## config.mk

```make
export PLATFORM = ihp-sg13g2
export DESIGN_NAME = execute_stage
export DESIGN_NICKNAME = d
export VERILOG_FILES = /design/src/rtl/cpu_pkg.sv /design/src/rtl/register_file.sv /design/src/rtl/execute_stage.sv
export SDC_FILE = /design/constraint.sdc
export NUM_CORES = 1
export LEC_CHECK = 0
export BUFFER_PORTS_ARGS = -buffer_cell sg13g2_buf_2
export CAP_MARGIN = 20
export CORE_MARGIN = 20
export CORE_UTILIZATION = 60
export CTS_CLUSTER_SIZE = 6
export DETAILED_ROUTE_END_ITERATION = 8
export PLACE_DENSITY = 0.81
export SETUP_SLACK_MARGIN = 0.05
export SYNTH_ARGS = -nofsm -noshare
export SYNTH_HDL_FRONTEND = slang
export SYNTH_HIERARCHICAL = 1
export SYNTH_SLANG_ARGS = --single-unit
```

## constraint.sdc

```tcl
create_clock -name clk -period 2.45 [get_ports clk]
set_input_delay 0 -clock clk [delete_from_list [all_inputs] [get_ports clk]]
set_output_delay 0 -clock clk [all_outputs]
set_load 0.02 [all_outputs]
```

## src/rtl/cpu_pkg.sv

```systemverilog
// Shared constants for the 8-bit MIPS-style core.
// Opcode encodings and the signed-add overflow helper.
package cpu_pkg;

  localparam int DATA_W = 8;
  localparam int REG_AW = 3;
  localparam int ADDR_W = 8;

  localparam logic [1:0] OP_ADD = 2'b00;
  localparam logic [1:0] OP_LI  = 2'b01;
  localparam logic [1:0] OP_LDD = 2'b10;
  localparam logic [1:0] OP_JMP = 2'b11;

  function automatic logic add_ovf(
    input logic [DATA_W-1:0] a,
    input logic [DATA_W-1:0] b,
    input logic [DATA_W-1:0] s
  );
    return (a[DATA_W-1] == b[DATA_W-1]) &&
           (s[DATA_W-1] != a[DATA_W-1]);
  endfunction

endpackage

```

## src/rtl/register_file.sv

```systemverilog
// 8x8 signed register file: two operand reads, one debug read,
// one synchronous write, async active-low clear.
module register_file
  import cpu_pkg::*;
(
  input  logic                     clk,
  input  logic                     reset,
  input  logic [REG_AW-1:0]        rs_addr,
  input  logic [REG_AW-1:0]        rd_addr,
  input  logic [REG_AW-1:0]        dbg_addr,
  output logic signed [DATA_W-1:0] rs_data,
  output logic signed [DATA_W-1:0] rd_data,
  output logic signed [DATA_W-1:0] dbg_data,
  input  logic                     we,
  input  logic [REG_AW-1:0]        waddr,
  input  logic signed [DATA_W-1:0] wdata
);

  logic signed [DATA_W-1:0] regs [2**REG_AW];

  always_ff @(posedge clk or negedge reset) begin
    if (!reset) begin
      for (int i = 0; i < 2**REG_AW; i++)
        regs[i] <= '0;
    end else if (we) begin
      regs[waddr] <= wdata;
    end
  end

  assign rs_data  = regs[rs_addr];
  assign rd_data  = regs[rd_addr];
  assign dbg_data = regs[dbg_addr];

endmodule

```

## src/rtl/execute_stage.sv

```systemverilog
// Execute/writeback stage: ALU, WB forwarding, EX/WB register,
// registered jump redirect and wrong-path flush counter.
module execute_stage
  import cpu_pkg::*;
#(
  parameter int FLUSH_DEPTH = 2
) (
  input  logic                     clk,
  input  logic                     reset,
  input  logic                     in_valid,
  input  logic [1:0]               opc,
  input  logic [REG_AW-1:0]        reg_src,
  input  logic [REG_AW-1:0]        reg_dest,
  input  logic [2:0]               im_da,
  input  logic [ADDR_W-1:0]        pja,
  input  logic signed [DATA_W-1:0] reg_data,
  output logic                     jump_taken,
  output logic [ADDR_W-1:0]        jump_target,
  output logic                     ovf,
  input  logic [REG_AW-1:0]        dbg_addr,
  output logic signed [DATA_W-1:0] dbg_data
);

  logic                     wb_valid;
  logic [REG_AW-1:0]        wb_dest;
  logic signed [DATA_W-1:0] wb_result;
  logic [1:0]               flush_cnt;

  logic signed [DATA_W-1:0] rf_rs, rf_rd;
  logic signed [DATA_W-1:0] rs_val, rd_val;
  logic signed [DATA_W-1:0] sum, result;
  logic                     live, is_jmp, is_add;

  register_file u_rf (
    .clk      (clk),
    .reset    (reset),
    .rs_addr  (reg_src),
    .rd_addr  (reg_dest),
    .dbg_addr (dbg_addr),
    .rs_data  (rf_rs),
    .rd_data  (rf_rd),
    .dbg_data (dbg_data),
    .we       (wb_valid),
    .waddr    (wb_dest),
    .wdata    (wb_result)
  );

  // WB result bypasses the not-yet-written register file
  assign rs_val = (wb_valid && wb_dest == reg_src) ? wb_result : rf_rs;
  assign rd_val = (wb_valid && wb_dest == reg_dest) ? wb_result : rf_rd;

  assign sum    = rd_val + rs_val;
  assign live   = in_valid && (flush_cnt == 2'd0);
  assign is_jmp = live && (opc == OP_JMP);
  assign is_add = live && (opc == OP_ADD);

  always_comb begin
    result = rd_val;
    unique case (opc)
      OP_ADD: result = sum;
      OP_LI:  result = {5'b0, im_da};
      OP_LDD: result = reg_data;
      OP_JMP: result = rd_val;
    endcase
  end

  always_ff @(posedge clk or negedge reset) begin
    if (!reset) begin
      wb_valid    <= 1'b0;
      wb_dest     <= '0;
      wb_result   <= '0;
      jump_taken  <= 1'b0;
      jump_target <= '0;
      ovf         <= 1'b0;
      flush_cnt   <= 2'd0;
    end else begin
      wb_valid   <= live && (opc != OP_JMP);
      wb_dest    <= reg_dest;
      wb_result  <= result;
      jump_taken <= is_jmp;
      if (is_jmp)
        jump_target <= pja;
      if (is_add && add_ovf(rd_val, rs_val, sum))
        ovf <= 1'b1;
      // bubbles leave the squash window untouched
      if (is_jmp)
        flush_cnt <= 2'(FLUSH_DEPTH);
      else if (in_valid && flush_cnt != 2'd0)
        flush_cnt <= flush_cnt - 2'd1;
    end
  end

endmodule

```

# Word-level counts from Yosys, hierarchy flattened
# Index checks and enable logic that the tools add are counted.
# W data, S select, Z words.
[classes]
eq_ne = 8
mux = 17
n_bitwise = 4
n_reduce_logical = 14
n_lt_le_gt_ge = 5
add_sub_neg = 2
[op_table]
columns = ["operator", "n"]
rows = [
  ["$bmux W8 S3", 3],
  ["$mux W8", 9],
  ["$bwmux W64", 1],
  ["$pmux W8 S4", 1],
  ["$demux W8 S3", 1],
  ["$ge A4 B4 Y1 const B", 4],
  ["$not A3 Y4", 4],
  ["$logic_and A1 B1 Y1", 10],
  ["$add A8 B8 Y8", 1],
  ["$eq A3 B3 Y1", 2],
  ["$eq A2 B2 Y1 const B", 2],
  ["$logic_not A2 Y1", 2],
  ["$lt A4 B1 Y1 const B", 1],
  ["$mux W2", 2],
  ["$reduce_bool A2 Y1", 2],
  ["$eq A2 B1 Y1 const B", 1],
  ["$ne A2 B2 Y1 const B", 1],
  ["$sub A2 B1 Y2 const B", 1],
  ["$eq A1 B1 Y1", 1],
  ["$ne A1 B1 Y1", 1],
]
[word_totals]
output_inout_bits = 18
register_bits = 88
input_bits = 33
wordCells = 65

# Logic depth before layout (Yosys ltp)
# Gate-level depths: netlist of run 1.
[depth]
word_depth = 9
ltp_mapped = 15

# Modules after synthesis
# Netlist of run 1, hierarchy kept.
[by_module_without_submodules]
columns = ["module", "n_inst", "area_each_um2", "seq_area_each_um2", "cells_per_inst"]
rows = [
  ["register_file", 1, 7214.1, 3135.3, 245],
  ["execute_stage", 1, 3456.2, 1175.7, 239],
]

# Least setup slack after synthesis of run 1
# OpenSTA, ideal clock, no wires.
[synth_timing]
path_type = "register to register"
from = "register wb_dest[2]"
to = "register ovf"
required_ns = 2.329
stages_incl_launch_ff = 13
t_arrival_ns = 1.790
path_slack_ns = 0.538
n_path_buf = 1
setup_ns = 0.121
period_less_slack_ns = 1.912
path_cell_list = "dfrbpq_1 xnor2_1 nand4_1 buf_4 mux2_1 a221oi_1 o21ai_1 a221oi_1 nor2_2 o21ai_1 a21o_2 a21oi_2 or3_1"
[synth_between]
elab_chain_cells = 7
[synth_rtl]
columns = ["element", "line", "rtl"]
rows = [
  ["from (decl)", "execute_stage.sv:25", "logic [REG_AW-1:0] wb_dest;"],
  ["from (signal assigned)", "execute_stage.sv:78", "wb_dest <= reg_dest;"],
  ["$eq A3 B3 Y1, on equally long branches", "execute_stage.sv:50, execute_stage.sv:49", ""],
  ["$logic_and A1 B1 Y1, on equally long branches", "execute_stage.sv:50, execute_stage.sv:49", ""],
  ["$mux W8, on equally long branches", "execute_stage.sv:50, execute_stage.sv:49", ""],
  ["$add A8 B8 Y8", "execute_stage.sv:52", "assign sum = rd_val + rs_val;"],
  ["$ne A1 B1 Y1", "cpu_pkg.sv:20", "(s[DATA_W-1] != a[DATA_W-1]);"],
  ["$logic_and A1 B1 Y1 (*)", "cpu_pkg.sv:19", "return (a[DATA_W-1] == b[DATA_W-1]) &&"],
  ["$logic_and A1 B1 Y1 (*)", "execute_stage.sv:83", "if (is_add && add_ovf(rd_val, rs_val, sum))"],
  ["to (signal assigned)", "execute_stage.sv:74", "ovf <= 1'b0;"],
  ["to (signal assigned)", "execute_stage.sv:84", "ovf <= 1'b1;"],
  ["to (decl)", "execute_stage.sv:19", "output logic ovf,"],
]
# Every way passes the cells marked *; elsewhere a longest branch is shown, timed or not.
# A chain may end at the register's enable or synchronous reset.

# Worst setup path in the final report of run 1
[layout_timing]
from = "register wb_dest[2]"
to = "register wb_result[5]"
[layout_between]
elab_chain_cells = 5
[layout_rtl]
columns = ["element", "line", "rtl"]
rows = [
  ["$eq A3 B3 Y1, on equally long branches", "execute_stage.sv:50, execute_stage.sv:49", ""],
  ["$logic_and A1 B1 Y1, on equally long branches", "execute_stage.sv:50, execute_stage.sv:49", ""],
  ["$mux W8, on equally long branches", "execute_stage.sv:50, execute_stage.sv:49", ""],
  ["$add A8 B8 Y8", "execute_stage.sv:52", ""],
  ["$pmux W8 S4 (*)", "execute_stage.sv:59", "unique case (opc)"],
  ["named net result[5]", "execute_stage.sv:31", "logic signed [DATA_W-1:0] sum, result;"],
  ["to (signal assigned)", "execute_stage.sv:79", "wb_result <= result;"],
  ["to (decl)", "execute_stage.sv:26", "logic signed [DATA_W-1:0] wb_result;"],
]
# Mark *: on every way through the listed nets, which the timed path passes. The rest lies on a longest branch.

==> results.md, run 1 <==
- Max-cap violation count: 0
- Failing checks: max-fanout violations
- Die area: 0.0301 mm^2
- Die width: 173 um
- Largest net degree at the start of global routing: 17
- Sw power: 1.53 mW
- Synthesized flop and latch total: 88
- Sequential power share: 52.8%
- P per Cell Area: 489 mW/mm^2
- Clock Tree Root: buf_4
- Worst vdd ir: 4090 uV
- Synth area leader: dfrbpq_1
- Final setup fails: 0
- Ant diodes: 0
- CP max FO: 8
- Synth Flop Type: dfrbpq_1
- Pins Over Slew Limit: 0
- Worst Reg-to-Reg Cells: 14
- Post-synth top area share: 40.4%
- Final hold vios: 0
- H-Tree Depth: 4
- Placer Congestion: 0.505
- CP endpoint kind: flop
- Mapped Nets: 517
- Hold path startpoint: reg_dest[0]
- Insertion delay to the later sink of the worst-skew pair: 330 ps
- Worst Hold Class: in2reg
- Std-Cell Core Area: 0.0171 mm^2
- Largest cells by area after synthesis: dfrbpq_1, mux4_1, mux2_1
- Inserted Clock Buffers: 17
- Layout cell share with drive strength beyond 1: 13.9%
- Clk pin slew, worst setup/hold paths: 40 ps
- DP HPWL: 14700 um
- Synth Cell Area: 0.0107 mm^2
- Most frequent cells after synthesis: mux2_1, dfrbpq_1, mux4_1, nor2_1, o21ai_1
- Final period util: 95.0%
- Initial core utilization: 62.4%
- Worst-margin pin slew: 750 ps
- DR vias/cell: 7.31
- Rel. slew slack: 70.1%
- Pre-antenna DRT Iters: 4
- N_taps: 0
- Final nets: 622
- GRT overflow: 0
- Port bufs: 50
- Most numerous cell in the Yosys netlist: mux2_1
- WL final: 20100 um
- Max-fanout violation count: 1
- Crit. Startpoint: wb_dest[2]$_DFF_PN0_
- TritonCTS Sinks: 88
- Vias: 4350
- WL/cell: 33.8 um
- Internal: 4.21 mW
- Layout area overhead: 10.1%
- Clock buffer depth: 2
- CP Data Arrival Time: 2550 ps
- Status: complete, but fails checks
- Sw frac: 26.6%
- Worst Clk Skew: 5.45 ps
- Yosys cell types: 35
- Lkg Pwr: 421 nW
- Worst path required time: 2670 ps
- Die H: 173 um
- Element type at the critical path start: flop
- Residual DRC count: 0
- Post-synthesis cell count: 484
- Routed Antenna Nets: 0
- Final Util: 68.7%
- Tmin final: 2330 ps
- Yosys warns: 4
- FP Rows: 34
- Initial antenna violation count: 0
- WS Path Type: reg2reg
- Dpl ws: 211 ps
- Peak Freq: 430 MHz
- Total GRT Usage: 8.91%
- Vias in the first global route: 4446
- Iter 0 DRT Violations: 267
- First-pass GRT wire length: 31000 um
- Final setup margin: 122 ps
- Clock network fraction of design power: 15.4%
- I/O pin total: 51
- CTS tree: built
- Hold-critical path depth: 2
- Worst R2R Start: wb_dest[2]$_DFF_PN0_
- Share of the yosys chip area belonging to registers: 40.4%
- Comb pwr share: 31.9%
- Syn_area_per_cell: 22.0 um^2
sequential cells by signal, indices dropped and copies added, names as in the netlist:
signal,cells
u_rf/regs,64
wb_result,8
wb_valid,1
wb_dest,3
ovf,1
jump_taken,1
jump_target,8
flush_cnt,2
kinds of logic (layout without fill, tap and decap cells):
logic type      after synthesis  in the layout  synth area share [%]
compound gates               63             63                  6.15
mux                         156            156                  36.1
simple gates                 99             99                  8.16
buf+inv                      59            170                  6.63
flops                        88             88                  40.4
xor+xnor                     19             19                  2.58
area by class of cell:
| cell class | count | area (um^2) |
|---|---|---|
| Fill cell | 735 | 5340 |
| Multi-Input combinational cell | 337 | 5660 |
| Clock buffer | 17 | 392 |
| Clock inverter | 8 | 43.5 |
| Inverter | 17 | 92.5 |
| Sequential cell | 88 | 4310 |
| Timing Repair Buffer | 128 | 1250 |
through the flow:
stage	total power, mW	TNS [ps]	instance area, um^2	hold slack, ps	cells
after detailed placement	4.77	0	10900	191	541
final	5.74	0	11700	44.0	595
after floorplan	4.30	0	10700	32.2	484
after CTS	5.71	0	11700	23.8	589
after global routing	5.99	-28.7	11700	35.0	595
after global placement	4.69	0	10900	190	541
repair_timing:
item                                   in CTS  in global routing
gates resized for setup                     0                  3
endpoints found under the hold margin      23                  0
setup endpoints to repair                   0                  1
setup buffers                               0                  6
hold buffers                               23                  0
power by group through the flow:
stage          Sequential, mW  Combinational, mW  Clock (mW)
2_1_floorplan            2.94               1.37           0
3_3_place_gp             3.01               1.68           0
3_5_place_dp             3.04               1.73           0
4_1_cts                  3.02               1.79       0.897
5_1_grt                  3.09               1.96       0.943
6_report                 3.03               1.83       0.881
final timing paths:
path	to	slack, ps
max	wb_result[5]$_DFF_PN0_	120
min	wb_dest[0]$_DFF_PN0_	40
max reg2reg	wb_result[5]$_DFF_PN0_	120
min reg2reg	flush_cnt[0]$_DFFE_PN0P_	300
max in group asynchronous	u_rf/regs[48]$_DFFE_PN0P_	1390
min in group asynchronous	u_rf/regs[45]$_DFFE_PN0P_	270
layout by cell type (no fill, tap or decap), types with 7 or more instances in the layout:
master,netlist,final
mux4_1,51,51
nand2_1,24,24
nand2b_1,8,8
buf_8,7,16
nor3_1,12,12
a221oi_1,8,8
dlygate4sd3_1,0,23
buf_1,20,48
nor2_1,25,25
mux2_1,105,105
a21oi_1,16,16
buf_2,1,55
xnor2_1,14,14
dfrbpq_1,88,88
inv_1,17,25
a22oi_1,7,7
o21ai_1,25,25
metal layers:
| metal | routed length [um] | GRT usage [%] | vias up |
|---|---|---|---|
| Metal2 | 10700 | 22.5 | 2067 |
| Metal3 | 8710 | 14.1 | 136 |
| Metal4 | 678 | 0 | 0 |
| Metal5 | 0 | 0 | - |
| Metal1 | - | - | 2147 |
critical path: stages, from the launching register on:
cell and delay, ps:
dfrbpq_1 240, xnor2_1 140, and4_2 270, buf_2 140, o21ai_1 90, and2_1 130, o21ai_1 170, a221oi_1 140
buf_2 120, nor2_2 90, xnor2_1 110, nor2_1 50, a21oi_1 80, o21ai_1 60, dlygate4sd3_1 380
(Power assumes the default switching activity.)
==> run 2: changes to the inputs <==
- CORE_UTILIZATION: 60 -> 25
- PLACE_DENSITY: 0.81 -> default
==> results.md, run 2 (synthesis gave the netlist of run 1 again) <==
- Die area: 0.0608 mm^2 (was 0.0301 mm^2)
- Final setup fails: 0 (unchanged)
- Worst Hold Class: in2reg (unchanged)
- CP top delay family: compound AO/OA/AOI/OAI gates (was buffers and inverters)
- Total GRT Usage: 4.81% (was 8.91%)
- WL final: 21800 um (was 20100 um)
- Commonest non-fill, non-tap cells in the layout: mux2_1, dfrbpq_1, buf_2 (unchanged)
- Final hold vios: 0 (unchanged)
- DP HPWL: 16200 um (was 14700 um)
- Final period util: 89.3% (was 95.0%)
- Insertion delay to the later sink of the worst-skew pair: 290 ps (was 330 ps)
- GRT overflow: 0 (unchanged)
- Largest registers: u_rf/regs (64), jump_target (8), wb_result (8) (unchanged)
- Worst path required time: 2630 ps (was 2670 ps)
- Element type at the critical path start: flop (unchanged)
- Pre-antenna DRT Iters: 4 (unchanged)
- Initial antenna violation count: 0 (unchanged)
- Area of the multi-input gates: 0.00565 mm^2 (was 0.00566 mm^2)
- Placed instance area: 0.0109 mm^2 (about the same)
- Internal: 4.68 mW (was 4.21 mW)
- Clock Tree Root: buf_8 (was buf_4)
- WS Path Type: reg2reg (unchanged)
- CP Data Arrival Time: 2370 ps (was 2550 ps)
- Die width: 247 um (was 173 um)
- CP endpoint kind: flop (unchanged)
- Rel. slew slack: 70.1% (about the same)
- Most common cell after layout, fill and taps aside: mux2_1 (unchanged)
- Final nets: 621 (was 622)
- Port bufs: 50 (unchanged)
- N_taps: 0 (unchanged)
- Std-Cell Core Area: 0.0414 mm^2 (was 0.0171 mm^2)
- Worst vdd ir: 4700 uV (was 4090 uV)
- H-Tree Depth: 4 (unchanged)
- Pins Over Slew Limit: 0 (unchanged)
- Sequential power share: 48.3% (was 52.8%)
- Vias: 4267 (was 4350)
- Worst-path cell chain: xnor2_1 -> and4_1 -> buf_2 -> nor3_1 -> a221oi_1 -> o21ai_1 -> a221oi_1 -> nor2_2 -> o21ai_1 -> a21o_2 -> a21oi_2 -> or3_1 (was xnor2_1 -> and4_2 -> buf_2 -> o21ai_1 -> and2_1 -> o21ai_1 -> a221oi_1 -> buf_2 -> nor2_2 -> xnor2_1 -> nor2_1 -> a21oi_1 -> o21ai_1 -> dlygate4sd3_1)
- Failing checks: max-fanout violations (unchanged)
- WL Metal3: 9870 um (was 8710 um)
- Max-fanout violation count: 1 (unchanged)
- Iter 0 DRT Violations: 142 (was 267)
- P per Cell Area: 519 mW/mm^2 (was 489 mW/mm^2)
- Routed wire length on Metal4: 643 um (was 678 um)
- WL/cell: 36.6 um (was 33.8 um)
- Max-cap violation count: 0 (unchanged)
- FILL cells: 2690 (was 735)
- Sw frac: 25.4% (was 26.6%)
- RSZ-0062 raised after global routing: false
- Tmin final: 2190 ps (was 2330 ps)
- Metal2 WL: 11200 um (was 10700 um)
- Final Util: 29.2% (was 68.7%)
- Worst-margin pin slew: 749 ps (was 750 ps)
- Lkg Pwr: 1910 nW (was 421 nW)
- Initial core utilization: 25.8% (was 62.4%)
- Final setup margin: 263 ps (was 122 ps)
- Inserted Clock Buffers: 17 (unchanged)
- FP Rows: 53 (was 34)
- Comb pwr share: 28.6% (was 31.9%)
- Ant diodes: 0 (unchanged)
- Die H: 247 um (was 173 um)
- Clock buffer depth: 2 (unchanged)
- Layout area overhead: 13.3% (was 10.1%)
- Slowest stage cell, crit path: and4_1 (was dlygate4sd3_1)
- First-pass GRT wire length: 33300 um (was 31000 um)
- CP Buf/Inv Count: 1 (was 3)
- Max incr delay on CP: 290 ps (was 380 ps)
- I/O pin total: 51 (unchanged)
- Clock network fraction of design power: 23.1% (was 15.4%)
- Peak Freq: 457 MHz (was 430 MHz)
- Largest net degree at the start of global routing: 17 (unchanged)
- Clk pin slew, worst setup/hold paths: 30 ps (was 40 ps)
- Placer Congestion: 0.482 (was 0.505)
- Worst Clk Skew: 4.82 ps (was 5.45 ps)
- Number of flip-flops in the largest register: 64 (unchanged)
- Reg area: 0.00431 mm^2 (unchanged)
- Sw power: 1.59 mW (was 1.53 mW)
- Dpl ws: 119 ps (was 211 ps)
- CP max FO: 8 (unchanged)
- Reg with most FFs: u_rf/regs (unchanged)
- Residual DRC count: 0 (unchanged)
- CTS tree: built (unchanged)
- Routed Antenna Nets: 0 (unchanged)
- Total power: 6.28 mW (was 5.74 mW)
- Vias in the first global route: 4504 (was 4446)
- TritonCTS Sinks: 88 (unchanged)
- DR vias/cell: 7.18 (was 7.31)
- Final std cell area, no fill: 0.0121 mm^2 (was 0.0117 mm^2)
- Final setup TNS: 0 ps (unchanged)
- Status: complete, but fails checks (unchanged)
- Layout cell share with drive strength beyond 1: 13.5% (was 13.9%)
==> run 2: cell count changes in the layout (fill, tap and decap cells not counted), sizes merged <==
cell / delta
buf: -2
dlygate4sd3: +1
==> run 2: worst reg2reg max path, stage by stage (launching register included) <==
cell and delay (ps):
dfrbpq_1 240, xnor2_1 140, and4_1 290, buf_2 170
nor3_1 50, a221oi_1 140, o21ai_1 130, a221oi_1 280
nor2_2 130, o21ai_1 120, a21o_2 180, a21oi_2 60
or3_1 140
==> run 2: power by group through the flow <==
stage,logic [mW],registers (mW),clock network [mW]
detailed placement,1.74,3.04,0
finish,1.80,3.03,1.45
floorplan,1.37,2.94,0
CTS,1.80,3.03,1.47
global route,1.97,3.09,1.53
global placement,1.73,3.03,0
==> run 2: per-stage QoR <==
step / cells / hold WS, ps
after floorplan: 484 / 32.2
after global placement: 543 / 134
after detailed placement: 543 / 138
after CTS: 592 / 39.7
after global routing: 594 / 46.8
final: 594 / 54.8
==> run 2: layout make-up <==
cell class | count | share of cell area (%)
inverters | 17 | 0.765
flip-flops and latches | 88 | 35.6
clock inverters | 8 | 0.360
clock buffers | 17 | 6.20
repair buffers | 127 | 10.3
multi-input cells | 337 | 46.7
==> run 2: timing repair <==
| item | 4_1_cts | 5_1_grt |
|---|---|---|
| endpoints found under the setup margin | 0 | 3 |
| resized for setup | 0 | 0 |
| setup buffers | 0 | 2 |
| endpoints found under the hold margin | 24 | 0 |
| hold buffers | 24 | 0 |
==> run 2: path summary, 6_finish.rpt <==
check / from / end / depth (start not counted) / slack (ps)
max: wb_dest[2]$_DFF_PN0_ / ovf$_DFFE_PN0P_ / 12 / 260
min: reg_dest[1] / wb_dest[1]$_DFF_PN0_ / 2 / 50
max reg2reg: wb_dest[2]$_DFF_PN0_ / ovf$_DFFE_PN0P_ / 12 / 260
min reg2reg: flush_cnt[0]$_DFFE_PN0P_ / flush_cnt[0]$_DFFE_PN0P_ / 2 / 300
max in group asynchronous: reset / u_rf/regs[43]$_DFFE_PN0P_ / 5 / 1270
min in group asynchronous: reset / u_rf/regs[61]$_DFFE_PN0P_ / 2 / 330
==> run 2: metal layers <==
metal   up-vias  track usage [%]  part of all wire, %
Metal1     2146                -                    -
Metal5        -                0                    0
Metal3       79             7.91                   45
Metal2     2042             11.7                   52
Metal4        0                0                  3.0
